==> config.mk <==
export PLATFORM = asap7
export DESIGN_NAME = wb_stage
export DESIGN_NICKNAME = d
export VERILOG_FILES = /design/src/rtl/wb_stage.sv
export SDC_FILE = /design/constraint.sdc
export NUM_CORES = 1
export LEC_CHECK = 0
export BUFFER_PORTS_ARGS = -buffer_cell BUFx2_ASAP7_75t_R
export CORE_ASPECT_RATIO = 1.25
export CORE_UTILIZATION = 45
export CORNER = BC
export CTS_BUF_LIST = BUFx4_ASAP7_75t_R
export DETAILED_ROUTE_END_ITERATION = 8
export GPL_ROUTABILITY_DRIVEN = 0
export PLACE_DENSITY_LB_ADDON = 0.2
export RECOVER_POWER = 100
export SLEW_MARGIN = 20
export SYNTH_ARGS = -nofsm -noshare
export SYNTH_HDL_FRONTEND = slang
export SYNTH_SLANG_ARGS = --single-unit
export TNS_END_PERCENT = 10
==> constraint.sdc <==
# times in ps, capacitances in fF
create_clock -name clk -period 505 [get_ports clk]
set_input_delay 50.5 -clock clk [delete_from_list [all_inputs] [get_ports clk]]
set_output_delay 50.5 -clock clk [all_outputs]
set_load 0.5 [all_outputs]
==> src/rtl/wb_stage.sv <==
// Write-back stage: selects ALU, load or PC+4 result and drives the register-file write port.
// Optional instret counter when WB_INSTRET_EN is defined.
module wb_stage (
    input  logic        clk,
    input  logic        rest,
    input  logic        in_valid,
    output logic        in_ready,
    input  logic [4:0]  in_rd_a,
    input  logic [1:0]  in_wb_sel,
    input  logic [31:0] in_alu_dt,
    input  logic [31:0] in_pc,
    input  logic [2:0]  in_funct3,
    input  logic [1:0]  in_addr_lo,
    input  logic        mem_rvalid,
    input  logic [31:0] mem_rdata,
    output logic        we,
    output logic [4:0]  rd_a,
    output logic [31:0] rd_dt,
    output logic        retire
`ifdef WB_INSTRET_EN
    ,
    output logic [31:0] instret
`endif
);

    typedef enum logic [1:0] {
        IDLE     = 2'd0,
        WAIT_MEM = 2'd1,
        WRITE    = 2'd2
    } state_t;

    localparam logic [1:0] SEL_ALU  = 2'b00;
    localparam logic [1:0] SEL_LOAD = 2'b01;
    localparam logic [1:0] SEL_NONE = 2'b11;

    state_t      r_state;
    state_t      w_state_nxt;

    logic [4:0]  r_ld_rd;
    logic [2:0]  r_ld_f3;
    logic [1:0]  r_ld_lo;

    logic        r_we;
    logic        r_retire;
    logic [4:0]  r_rd_a;
    logic [31:0] r_rd_dt;

    logic        w_ready;
    logic        w_acc;
    logic        w_we_nxt;
    logic        w_ret_nxt;
    logic [4:0]  w_rd_nxt;
    logic [31:0] w_dt_nxt;
    logic [7:0]  w_byte;
    logic [15:0] w_half;
    logic [31:0] w_ld_dt;

    // State register
    always_ff @(posedge clk or negedge rest) begin
        if (!rest) begin
            r_state <= IDLE;
        end else begin
            r_state <= w_state_nxt;
        end
    end

    // Next-state logic
    always_comb begin
        w_state_nxt = r_state;
        case (r_state)
            IDLE, WRITE: begin
                if (w_acc) begin
                    w_state_nxt = (in_wb_sel == SEL_LOAD) ? WAIT_MEM : WRITE;
                end else begin
                    w_state_nxt = IDLE;
                end
            end
            WAIT_MEM: begin
                w_state_nxt = mem_rvalid ? WRITE : WAIT_MEM;
            end
            default: w_state_nxt = IDLE;
        endcase
    end

    // Pick the addressed byte / halfword out of the aligned load word
    always_comb begin
        w_byte = mem_rdata[7:0];
        case (r_ld_lo)
            2'd0: w_byte = mem_rdata[7:0];
            2'd1: w_byte = mem_rdata[15:8];
            2'd2: w_byte = mem_rdata[23:16];
            2'd3: w_byte = mem_rdata[31:24];
            default: w_byte = mem_rdata[7:0];
        endcase
        w_half = r_ld_lo[1] ? mem_rdata[31:16] : mem_rdata[15:0];
    end

    // Sign/zero extension by load type; unknown codes take the full word
    always_comb begin
        w_ld_dt = mem_rdata;
        case (r_ld_f3)
            3'b000:  w_ld_dt = {{24{w_byte[7]}}, w_byte};
            3'b100:  w_ld_dt = {24'd0, w_byte};
            3'b001:  w_ld_dt = {{16{w_half[15]}}, w_half};
            3'b101:  w_ld_dt = {16'd0, w_half};
            default: w_ld_dt = mem_rdata;
        endcase
    end

    // Output logic: handshake and next values of the registered write port
    always_comb begin
        w_ready   = (r_state != WAIT_MEM);
        w_acc     = in_valid && w_ready;
        w_we_nxt  = 1'b0;
        w_ret_nxt = 1'b0;
        w_rd_nxt  = r_rd_a;
        w_dt_nxt  = r_rd_dt;
        if (r_state == WAIT_MEM) begin
            if (mem_rvalid) begin
                w_ret_nxt = 1'b1;
                w_we_nxt  = (r_ld_rd != 5'd0);
                w_rd_nxt  = r_ld_rd;
                w_dt_nxt  = w_ld_dt;
            end
        end else if (w_acc && (in_wb_sel != SEL_LOAD)) begin
            w_ret_nxt = 1'b1;
            w_we_nxt  = (in_rd_a != 5'd0) && (in_wb_sel != SEL_NONE);
            if (in_wb_sel != SEL_NONE) begin
                w_rd_nxt = in_rd_a;
                w_dt_nxt = (in_wb_sel == SEL_ALU) ? in_alu_dt
                                                  : in_pc + 32'd4;
            end
        end
    end

    // Capture load context at accept; it is used when the data returns
    always_ff @(posedge clk or negedge rest) begin
        if (!rest) begin
            r_ld_rd <= 5'd0;
            r_ld_f3 <= 3'd0;
            r_ld_lo <= 2'd0;
        end else if (w_acc && (in_wb_sel == SEL_LOAD)) begin
            r_ld_rd <= in_rd_a;
            r_ld_f3 <= in_funct3;
            r_ld_lo <= in_addr_lo;
        end
    end

    // Registered write port and retire pulse
    always_ff @(posedge clk or negedge rest) begin
        if (!rest) begin
            r_we     <= 1'b0;
            r_retire <= 1'b0;
            r_rd_a   <= 5'd0;
            r_rd_dt  <= 32'd0;
        end else begin
            r_we     <= w_we_nxt;
            r_retire <= w_ret_nxt;
            r_rd_a   <= w_rd_nxt;
            r_rd_dt  <= w_dt_nxt;
        end
    end

`ifdef WB_INSTRET_EN
    logic [31:0] r_instret;

    // Retired-instruction counter, wraps naturally
    always_ff @(posedge clk or negedge rest) begin
        if (!rest) begin
            r_instret <= 32'd0;
        end else if (r_retire) begin
            r_instret <= r_instret + 32'd1;
        end
    end

    assign instret = r_instret;
`endif

    assign in_ready = w_ready;
    assign we       = r_we;
    assign retire   = r_retire;
    assign rd_a     = r_rd_a;
    assign rd_dt    = r_rd_dt;

endmodule

==> results of run 1 <==
## metal layers
metal	global-route usage (%)	wire [µm]	share of wire [%]
M2	23.5	554	33
M3	21.5	810	48
M4	2.94	215	13
M5	4.31	94	5.6
M6	0	0	0
M7	0	0	0
## registers in the layout, summed over array words and instances (netlist names)
signal,flops
rd_a,5
retire,1
r_ld_rd,5
we,1
r_state,2
r_ld_lo,2
rd_dt,32
r_ld_f3,3
## where the power goes
part | leakage (nW) | total, mW | switching (mW) | internal [mW]
logic | 31.3 | 0.239 | 0.114 | 0.126
registers | 5.97 | 0.206 | 0.0281 | 0.178
clock network | 0.527 | 0.0776 | 0.0507 | 0.0269
## cell type report
cell class | instances | share of cell area (%)
Multi-Input combinational cell | 333 | 48.3
Sequential cell | 51 | 25.9
Timing Repair Buffer | 151 | 14.8
Tap cell | 94 | 3.67
Inverter | 57 | 3.34
Tie cell | 51 | 2.99
Clock buffer | 5 | 0.684
Clock inverter | 3 | 0.293
## through the flow
step | setup slack (ps) | instance area, µm²
6_report | 108 | 74.6
5_1_grt | 95.1 | 74.6
4_1_cts | 167 | 74.7
3_5_place_dp | 172 | 73.9
3_3_place_gp | 181 | 73.9
2_1_floorplan | 280 | 62.6
## how the worst max path moves through the flow
stage / startpoint / endpoint
5_1_grt: r_state[0] / rd_dt[17]
2_1_floorplan: in_pc[6] / rd_dt[20]
3_5_place_dp: r_state[0] / rd_dt[16]
3_3_place_gp: r_state[0] / rd_a[0]
4_1_cts: r_state[0] / rd_dt[16]
6_report: r_state[0] / rd_dt[17]
## worst max-delay path, delay by kind of cell (launching register included)
| family | cells | cell delay, ps |
|---|---|---|
| AO/OA/AOI/OAI | 3 | 154 |
| buffers and inverters | 2 | 89 |
| flip-flops | 1 | 48 |
| AND/OR/NAND/NOR | 2 | 85 |
## cell usage in the layout (no fill, tap or decap), types with 10 or more instances in the layout
cell	instances
OA21x2	16
INVx1	57
AO21x1	72
AO22x1	12
AOI21x1	11
NOR2x1	20
OA211x2	23
XNOR2x2	10
BUFx2	151
XOR2x2	12
DFFASRHQNx1	51
AND4x1	16
NAND2x1	16
OR3x1	13
AND3x1	20
AND2x2	35
TIEHIx1	51
AO221x1	12
## kinds of logic (layout without fill, tap and decap cells)
family / after synthesis / count (layout) / share of synthesized area (%)
AND/OR/NAND/NOR: 133 / 133 / 21.0
buffers and inverters: 88 / 216 / 8.18
flip-flops: 51 / 51 / 32.0
XOR/XNOR: 24 / 24 / 6.42
AO/OA/AOI/OAI: 176 / 176 / 32.4
other: 1 / 51 / 0.0724
==> impl_metrics.tcl, run 1 <==
set metrics [dict create \
    io_buffers 151 \
    grt.total_usage_pct 10.7 \
    antenna_cells 0 \
    worstReg2RegEnd "rd_dt[17]" \
    fin_cells 745 \
    r2r-start "r_state[0]" \
    cts_root_buf "BUFx4" \
    path_cells "INVx1, AND2x2, INVx1, AND3x1, AO21x1, OA211x2, AOI221x1" \
    synthFlopType "DFFASRHQNx1" \
    status "completed" \
    crit_arrival_ps 426 \
    wl_per_cell_um 2.25 \
    synth.yosys.seq_area_share_pct 32.0 \
    grt_pass1_vias 4941 \
    layout-drive-gt1-share_pct 40.6 \
    dpl.cell_count 737 \
    area_growth_pct 23.4 \
    max_freq_ghz 2.52 \
    cap_violations 0 \
    detailed_place_hpwl_um 1350 \
    firstDrtPassIters 4 \
    multi_input_area_um2 36.1 \
    clock_path_buffers 2 \
    postCtsSetupRepairBufs 0 \
    ioPinCount 152 \
    drtIter0Drc 146 \
    critPathRequiredTime_ps 534 \
    ir_drop_mv 2.53 \
    cp-start-kind "register" \
    final-max-slew-violation-count 0 \
    finClkSkew_ps 3.52 \
    synth_area_leaders "DFFASRHQNx1 32%, AO21x1 10%, AND2x2 4.9%" \
    core_area_um2 131 \
    netlist.area_leader.share_pct 32.0 \
    regArea_um2 19.3 \
    async_reset_ff_share_pct 100 \
    fill_cells 805 \
    fp.dieH_um 15.0 \
    grt_pass1_wl_um 2510 \
    hp-start "in_funct3[1]" \
    critPathSlowestCell "AO21x1" \
    cts.sinks 51 \
    nNetsFinal 762 \
    yosysUniqueCellTypes 37 \
    rows 47 \
    slew_headroom_pct 44.1 \
    powerDensity_nw_per_um2 7010 \
    cts.htree.levels 2 \
    crit_fanout 34 \
    r2r_slack_ps 108 \
    fin_crit_sh_pct 78.5 \
    synth_commonest_cells "72 x AO21x1, 56 x INVx1, 51 x DFFASRHQNx1, 34 x AND2x2, 27 x BUFx2" \
    rsz0062_at_grt "no" \
    holdPathStages 2 \
    die_width_um 12.4 \
    wirelength_um 1680 \
    synth.most_common_cell "AO21x1" \
    avgSynthCellArea_um2 0.128 \
    ctsResizeCount 0 \
    critPathMaxStageDelay_ps 80 \
    fin_tns_setup_ps 0 \
    crit_type "register to register" \
    post-route-util_pct 57.0 \
    yosys_register_bits 51 \
    worst_slew_pin_slew_ps 179 \
    ant_nets 0 \
    yosys.area.top_type "DFFASRHQNx1" \
    finalPower_uw 523 \
    ff2ff_path_depth 7 \
    critPathCaptureType "register" \
    grt_start_max_net_pins 52 \
    critical-path-top-cell-by-count "INVx1" \
    hold_slack_ps 15.6 \
    p_leak_nw 37.8 \
    setup_violations 0 \
    routed_via_density 7.29 \
    cts-buffers-inserted 5 \
    min_to "r_ld_f3[1]" \
    vias 5434 \
    cts_tree "built" \
    clkLatencyLatePin_ps 45 \
    drc 0 \
    path_clk_slew_ps 23 \
    overflow 0 \
    cts_hold_buf 0 \
    syn_area_um2 60.4 \
    die-area_um2 185 \
    synthCells 473 \
    hold_viol_final 0 \
    start_util_pct 46.2 \
    hold_path.class "input pin to register" \
    yosysWarnings 1 \
    period_minus_slack_ps 397 \
]
(Power assumes the default switching activity.)
==> run 2, diff against run 1 <==
==> constraint.sdc (replaced) <==
# times in ps, capacitances in fF
create_clock -name clk -period 360 [get_ports clk]
set_input_delay 36 -clock clk [delete_from_list [all_inputs] [get_ports clk]]
set_output_delay 36 -clock clk [all_outputs]
set_load 0.5 [all_outputs]
==> impl_metrics.tcl, run 2 (synthesis gave the netlist of run 1 again) <==
set metrics [dict create \
    finClkSkew_ps 4.00 \
    ioPinCount 152 \
    path_cells "INVx1, AND2x2, INVx1, AND3x1, AO21x1, BUFx2, OA211x2, AOI221x1" \
    cp-start-kind "register" \
    cts_root_buf "BUFx4" \
    rows 47 \
    fp.dieH_um 15.0 \
    layout-drive-gt1-share_pct 40.9 \
    critical-path-top-cell-by-count "INVx1" \
    hold_path.class "input pin to register" \
    fin_crit_sh_pct 84.7 \
    worst_slew_pin_slew_ps 177 \
    grt_pass1_wl_um 2490 \
    status "completed" \
    drc 0 \
    wl_per_cell_um 2.18 \
    crit_type "register to register" \
    drtIter0Drc 116 \
    nNetsFinal 766 \
    place_ws_ps 97.6 \
    crit_fanout 34 \
    routed_via_density 7.20 \
    ff2ff_path_depth 8 \
    critPathCaptureType "register" \
    cts.htree.levels 2 \
    hold_viol_final 0 \
    grt.total_usage_pct 10.5 \
    powerDensity_nw_per_um2 9790 \
    fin_cells 749 \
    holdPathStages 2 \
    die_width_um 12.4 \
    multi_input_area_um2 36.1 \
    cts.sinks 51 \
    crit_family "compound AO/OA/AOI/OAI gates" \
    worstPathBufferInverterCount 3 \
    crit_arrival_ps 335 \
    wirelength_um 1640 \
    mostFrequentLayoutCell "BUFx2" \
    critPathMaxStageDelay_ps 48 \
    io_buffers 151 \
    cts-buffers-inserted 5 \
    detailed_place_hpwl_um 1320 \
    period_minus_slack_ps 305 \
    critPathSlowestCell "OA211x2" \
    setup_ws_ps 55.2 \
    worstSetupPathDepth 8 \
    critPathRequiredTime_ps 390 \
    antenna_cells 0 \
    setup_violations 0 \
    ant_nets 0 \
    die-area_um2 185 \
    rsz0062_at_grt "no" \
    cts_tree "built" \
    fill_cells 767 \
    ctsResizeCount 0 \
    path_clk_slew_ps 23 \
    max_freq_ghz 3.28 \
    overflow 0 \
    slew_headroom_pct 44.6 \
    dpl.cell_count 739 \
    core_area_um2 131 \
    start_util_pct 46.2 \
    largest_reg_flops 32 \
    cap_violations 0 \
    grt_start_max_net_pins 52 \
    ir_drop_mv 4.14 \
    final_cell_mix "155 x BUFx2, 72 x AO21x1, 57 x INVx1" \
    area_growth_pct 23.9 \
    fin_tns_setup_ps 0 \
    vias 5395 \
    postCtsSetupRepairBufs 0 \
    regArea_um2 19.3 \
    final-max-slew-violation-count 0 \
    grt_pass1_vias 4893 \
    clock_path_buffers 2 \
    clkLatencyLatePin_ps 46 \
    p_leak_nw 38.0 \
    firstDrtPassIters 5 \
]
==> run 2: cell types whose count changed in the layout (fill, tap and decap cells not counted) <==
| cell | change |
|---|---|
| BUFx2 | +4 |
==> run 2: area by class of cell <==
class	count	share of cell area, %
clock buffers	5	0.681
clock inverters	3	0.292
inverters	57	3.33
multi-input cells	333	48.2
flip-flops and latches	51	25.8
well taps	94	3.66
tie cells	51	2.98
repair buffers	155	15.1
==> run 2: where the power goes <==
part | internal [mW] | switching [mW] | leakage [nW]
clock network | 0.0379 | 0.0739 | 0.527
registers | 0.249 | 0.0380 | 5.97
logic | 0.175 | 0.158 | 31.5
total | 0.463 | 0.270 | 38.0
==> run 2: metal layers <==
layer,GRT usage [%],up-vias,wire length [µm]
M7,0,-,0
M6,0,0,0
M5,5.20,2,120
M4,3.25,103,228
M3,19.7,498,757
M2,23.5,2781,529
M1,-,2011,-
==> run 2: stage by stage <==
stage / power [mW] / instance area, µm² / hold slack, ps / utilization, %
final: 0.733 / 74.9 / 2.51 / 57.2
after floorplan: 0.517 / 62.6 / 19.1 / -
after global placement: 0.622 / 74.1 / 38.0 / 56.6
after CTS: 0.731 / 74.8 / 1.11 / 57.2
after global routing: 0.757 / 74.9 / 0.362 / 57.2
after detailed placement: 0.625 / 74.1 / 38.6 / 56.6
==> run 2: final timing paths <==
path	slack, ps	from	endpoint
worst max-delay path	55	r_state[0]	rd_dt[22]
worst min-delay path	3	in_addr_lo[0]	r_ld_lo[0]
worst max register to register	55	r_state[0]	rd_dt[22]
worst min register to register	38	rd_dt[9]	rd_dt[9]
max in group asynchronous	305	rest	r_ld_rd[0]
min in group asynchronous	18	rest	rd_dt[26]
==> run 2: timing repair <==
item,CTS,global route
setup endpoints to repair,0,0
hold endpoints to repair,0,2
hold buffers,0,2
==> run 3, diff against run 2 <==
--- a/config.mk
+++ b/config.mk
@@ -5,6 +5,7 @@
 export SDC_FILE = /design/constraint.sdc
 export NUM_CORES = 1
 export LEC_CHECK = 0
+export ABC_AREA = 1
 export BUFFER_PORTS_ARGS = -buffer_cell BUFx2_ASAP7_75t_R
 export CORE_ASPECT_RATIO = 1.25
 export CORE_UTILIZATION = 45
==> constraint.sdc (replaced) <==
# times in ps, capacitances in fF
create_clock -name clk -period 300 [get_ports clk]
set_input_delay 30 -clock clk [delete_from_list [all_inputs] [get_ports clk]]
set_output_delay 30 -clock clk [all_outputs]
set_load 0.5 [all_outputs]
==> impl_metrics.tcl, run 3 <==
set metrics [dict create \
    p_leak_nw 43.8 \
    path_cells "NOR2x1, INVx3, AND2x2, NAND2x1, NAND2x2, INVx2, BUFx6f, AO21x1, OAI21x1" \
    cap_violations 0 \
    final-max-slew-violation-count 0 \
    synthCells 626 \
    nNetsFinal 938 \
    die_width_um 13.3 \
    fp.dieH_um 16.2 \
    wl_per_cell_um 2.08 \
    synth.most_common_cell "NAND2x1" \
    cts_root_buf "BUFx4" \
    synth.yosys.seq_area_share_pct 26.7 \
    worstSetupPathDepth 9 \
    clkLatencyLatePin_ps 44 \
    r2r-start "r_state[0]" \
    crit_arrival_ps 290 \
    drc 0 \
    critPathMaxStageDelay_ps 49 \
    cts.htree.levels 2 \
    avgSynthCellArea_um2 0.115 \
    antenna_cells 0 \
    grt.total_usage_pct 11.0 \
    hold_viol_final 0 \
    grt_start_max_net_pins 52 \
    critPathSlowestCell "DFFASRHQNx1" \
    ir_drop_mv 5.11 \
    io_buffers 151 \
    ioPinCount 152 \
    switching_power_uw 395 \
    max_freq_ghz 3.89 \
    layout-drive-gt1-share_pct 28.9 \
    power_frac_clock_pct 13.8 \
    rsz0062_at_grt "no" \
    cts_tree "built" \
    netlist.area_leader.share_pct 26.7 \
    worst_slew_pin_slew_ps 183 \
    post-route-util_pct 55.9 \
    detailed_place_hpwl_um 1600 \
    powerDensity_nw_per_um2 10600 \
    wl_m2_um 660 \
    yosysWarnings 1 \
    die-area_um2 216 \
    ff2ff_path_depth 9 \
    routed_via_density 6.65 \
    hold_path.class "input pin to register" \
    cp-start-kind "register" \
    worstPathBufferInverterCount 3 \
    critPathCaptureType "register" \
    synth_commonest_cells "100 x NAND2x1, 88 x INVx1, 84 x AO21x1, 67 x NOR2x1, 55 x AOI21x1" \
    drtIter0Drc 157 \
    pwr-share-seq_pct 34.5 \
    synth_area_leaders "DFFASRHQNx1 27%, NAND2x1 12%, AO21x1 10%" \
    status "completed" \
    finClkSkew_ps 2.42 \
    crit_type "register to register" \
    fin_tns_setup_ps 0 \
    path_clk_slew_ps 22 \
    ant_nets 0 \
    syn_area_um2 72.3 \
    cts-buffers-inserted 5 \
    rows 52 \
    vias 6184 \
    r2r_slack_ps 43 \
    grt_pass1_vias 6103 \
    sw_frac_of_total_pct 41.9 \
    worstReg2RegEnd "rd_dt[27]" \
    crit_end "rd_dt[27]" \
    yosys_register_bits 51 \
    m3_length_um 998 \
    crit_family "simple AND/OR/NAND/NOR gates" \
    startpoint "r_state[0]" \
    pwr-share-comb_pct 51.8 \
    mostFrequentLayoutCell "BUFx2" \
    final_cell_mix "161 x BUFx2, 100 x NAND2x1, 88 x INVx1" \
    largest_reg_flops 32 \
    core_area_um2 158 \
    start_util_pct 45.6 \
    critPathRequiredTime_ps 333 \
    firstDrtPassIters 4 \
    period_minus_slack_ps 257 \
    yosys.area.top_type "DFFASRHQNx1" \
    hold_slack_ps 2.05 \
    yosysUniqueCellTypes 32 \
    postCtsSetupRepairBufs 0 \
    overflow 0 \
    fin_crit_sh_pct 85.7 \
    routed-wl-m4_um 188 \
    crit_fanout 41 \
    power.internal_uw 547 \
    grt_pass1_wl_um 3040 \
    setup_violations 0 \
    cts.sinks 51 \
    synthFlopType "DFFASRHQNx1" \
    area_growth_pct 22.4 \
    wirelength_um 1930 \
    clock_path_buffers 2 \
    async_reset_ff_share_pct 100 \
    slew_headroom_pct 42.8 \
]
-- run 3: cell count changes after synthesis, moves of 19 or more --
cell	before	now
AND2x2	34	15
AOI21x1	11	55
INVx1	56	88
NAND2x1	16	100
NOR2x1	20	67
OA211x2	23	1
OAI21x1	7	37
-- run 3: power by group through the flow --
stage                     registers, mW  clock network [mW]  logic, mW
final                             0.325               0.130      0.488
after global routing              0.328               0.138      0.511
after CTS                         0.325               0.131      0.489
after detailed placement          0.332                   0      0.484
after global placement            0.332                   0      0.480
after floorplan                   0.328                   0      0.344
-- run 3: kinds of logic after synthesis --
kind of cell              count (synthesis)  share of synthesized area [%]
and+or+nand+nor                         224                           29.4
AOI/OAI and AO/OA                       220                           32.7
buffers and inverters                   119                           8.63
DFF                                      51                           26.7
xor gates and xnor gates                 11                           2.44
other                                     1                         0.0605
-- run 3: final cells by class --
cell class,instances,area (µm²)
fill,949,69.9
multi-input combinational,455,46.6
sequential,51,19.3
timing repair buffer,170,12.6
inverter,92,4.10
tap,104,3.03
tie,51,2.23
clock buffer,5,0.510
clock inverter,2,0.160
-- run 3: tightest hold or removal path: stages --
cell and delay, ps:
BUFx2 11, AOI211x1 11, OAI22x1 7
-- run 3: worst min path at each step --
stage	end	from	slack [ps]	cells after the start
finish	rd_dt[5]	in_alu_dt[5]	2	3
global route	rd_dt[5]	in_alu_dt[5]	0.6	3
CTS	rd_dt[5]	in_alu_dt[5]	0.7	3
detailed placement	rd_dt[11]	rd_dt[11]	39	1
global placement	rd_dt[15]	rd_dt[15]	40	1
floorplan	r_ld_f3[0]	rest	13	0
-- run 3: stage by stage --
stage	instances	cell area, µm²	worst slack [ps]	power, mW
after CTS	930	88.6	64.2	0.945
after floorplan	676	74.5	98.6	0.672
after global placement	913	87.2	76.8	0.812
after global routing	930	88.5	34.4	0.977
final	930	88.5	42.9	0.942
after detailed placement	913	87.2	69.5	0.815
-- run 3: layer usage --
metal	GRT usage, %	part of all wire [%]
M2	24.1	34
M3	23.8	52
M4	2.24	9.7
M5	3.22	4.4
M6	0	0
M7	0	0
-- run 3: what timing repair did --
| item | in CTS | in global routing |
|---|---|---|
| hold endpoints to repair | 10 | 0 |
| resized for setup | 0 | 0 |
| hold buffers | 10 | 0 |
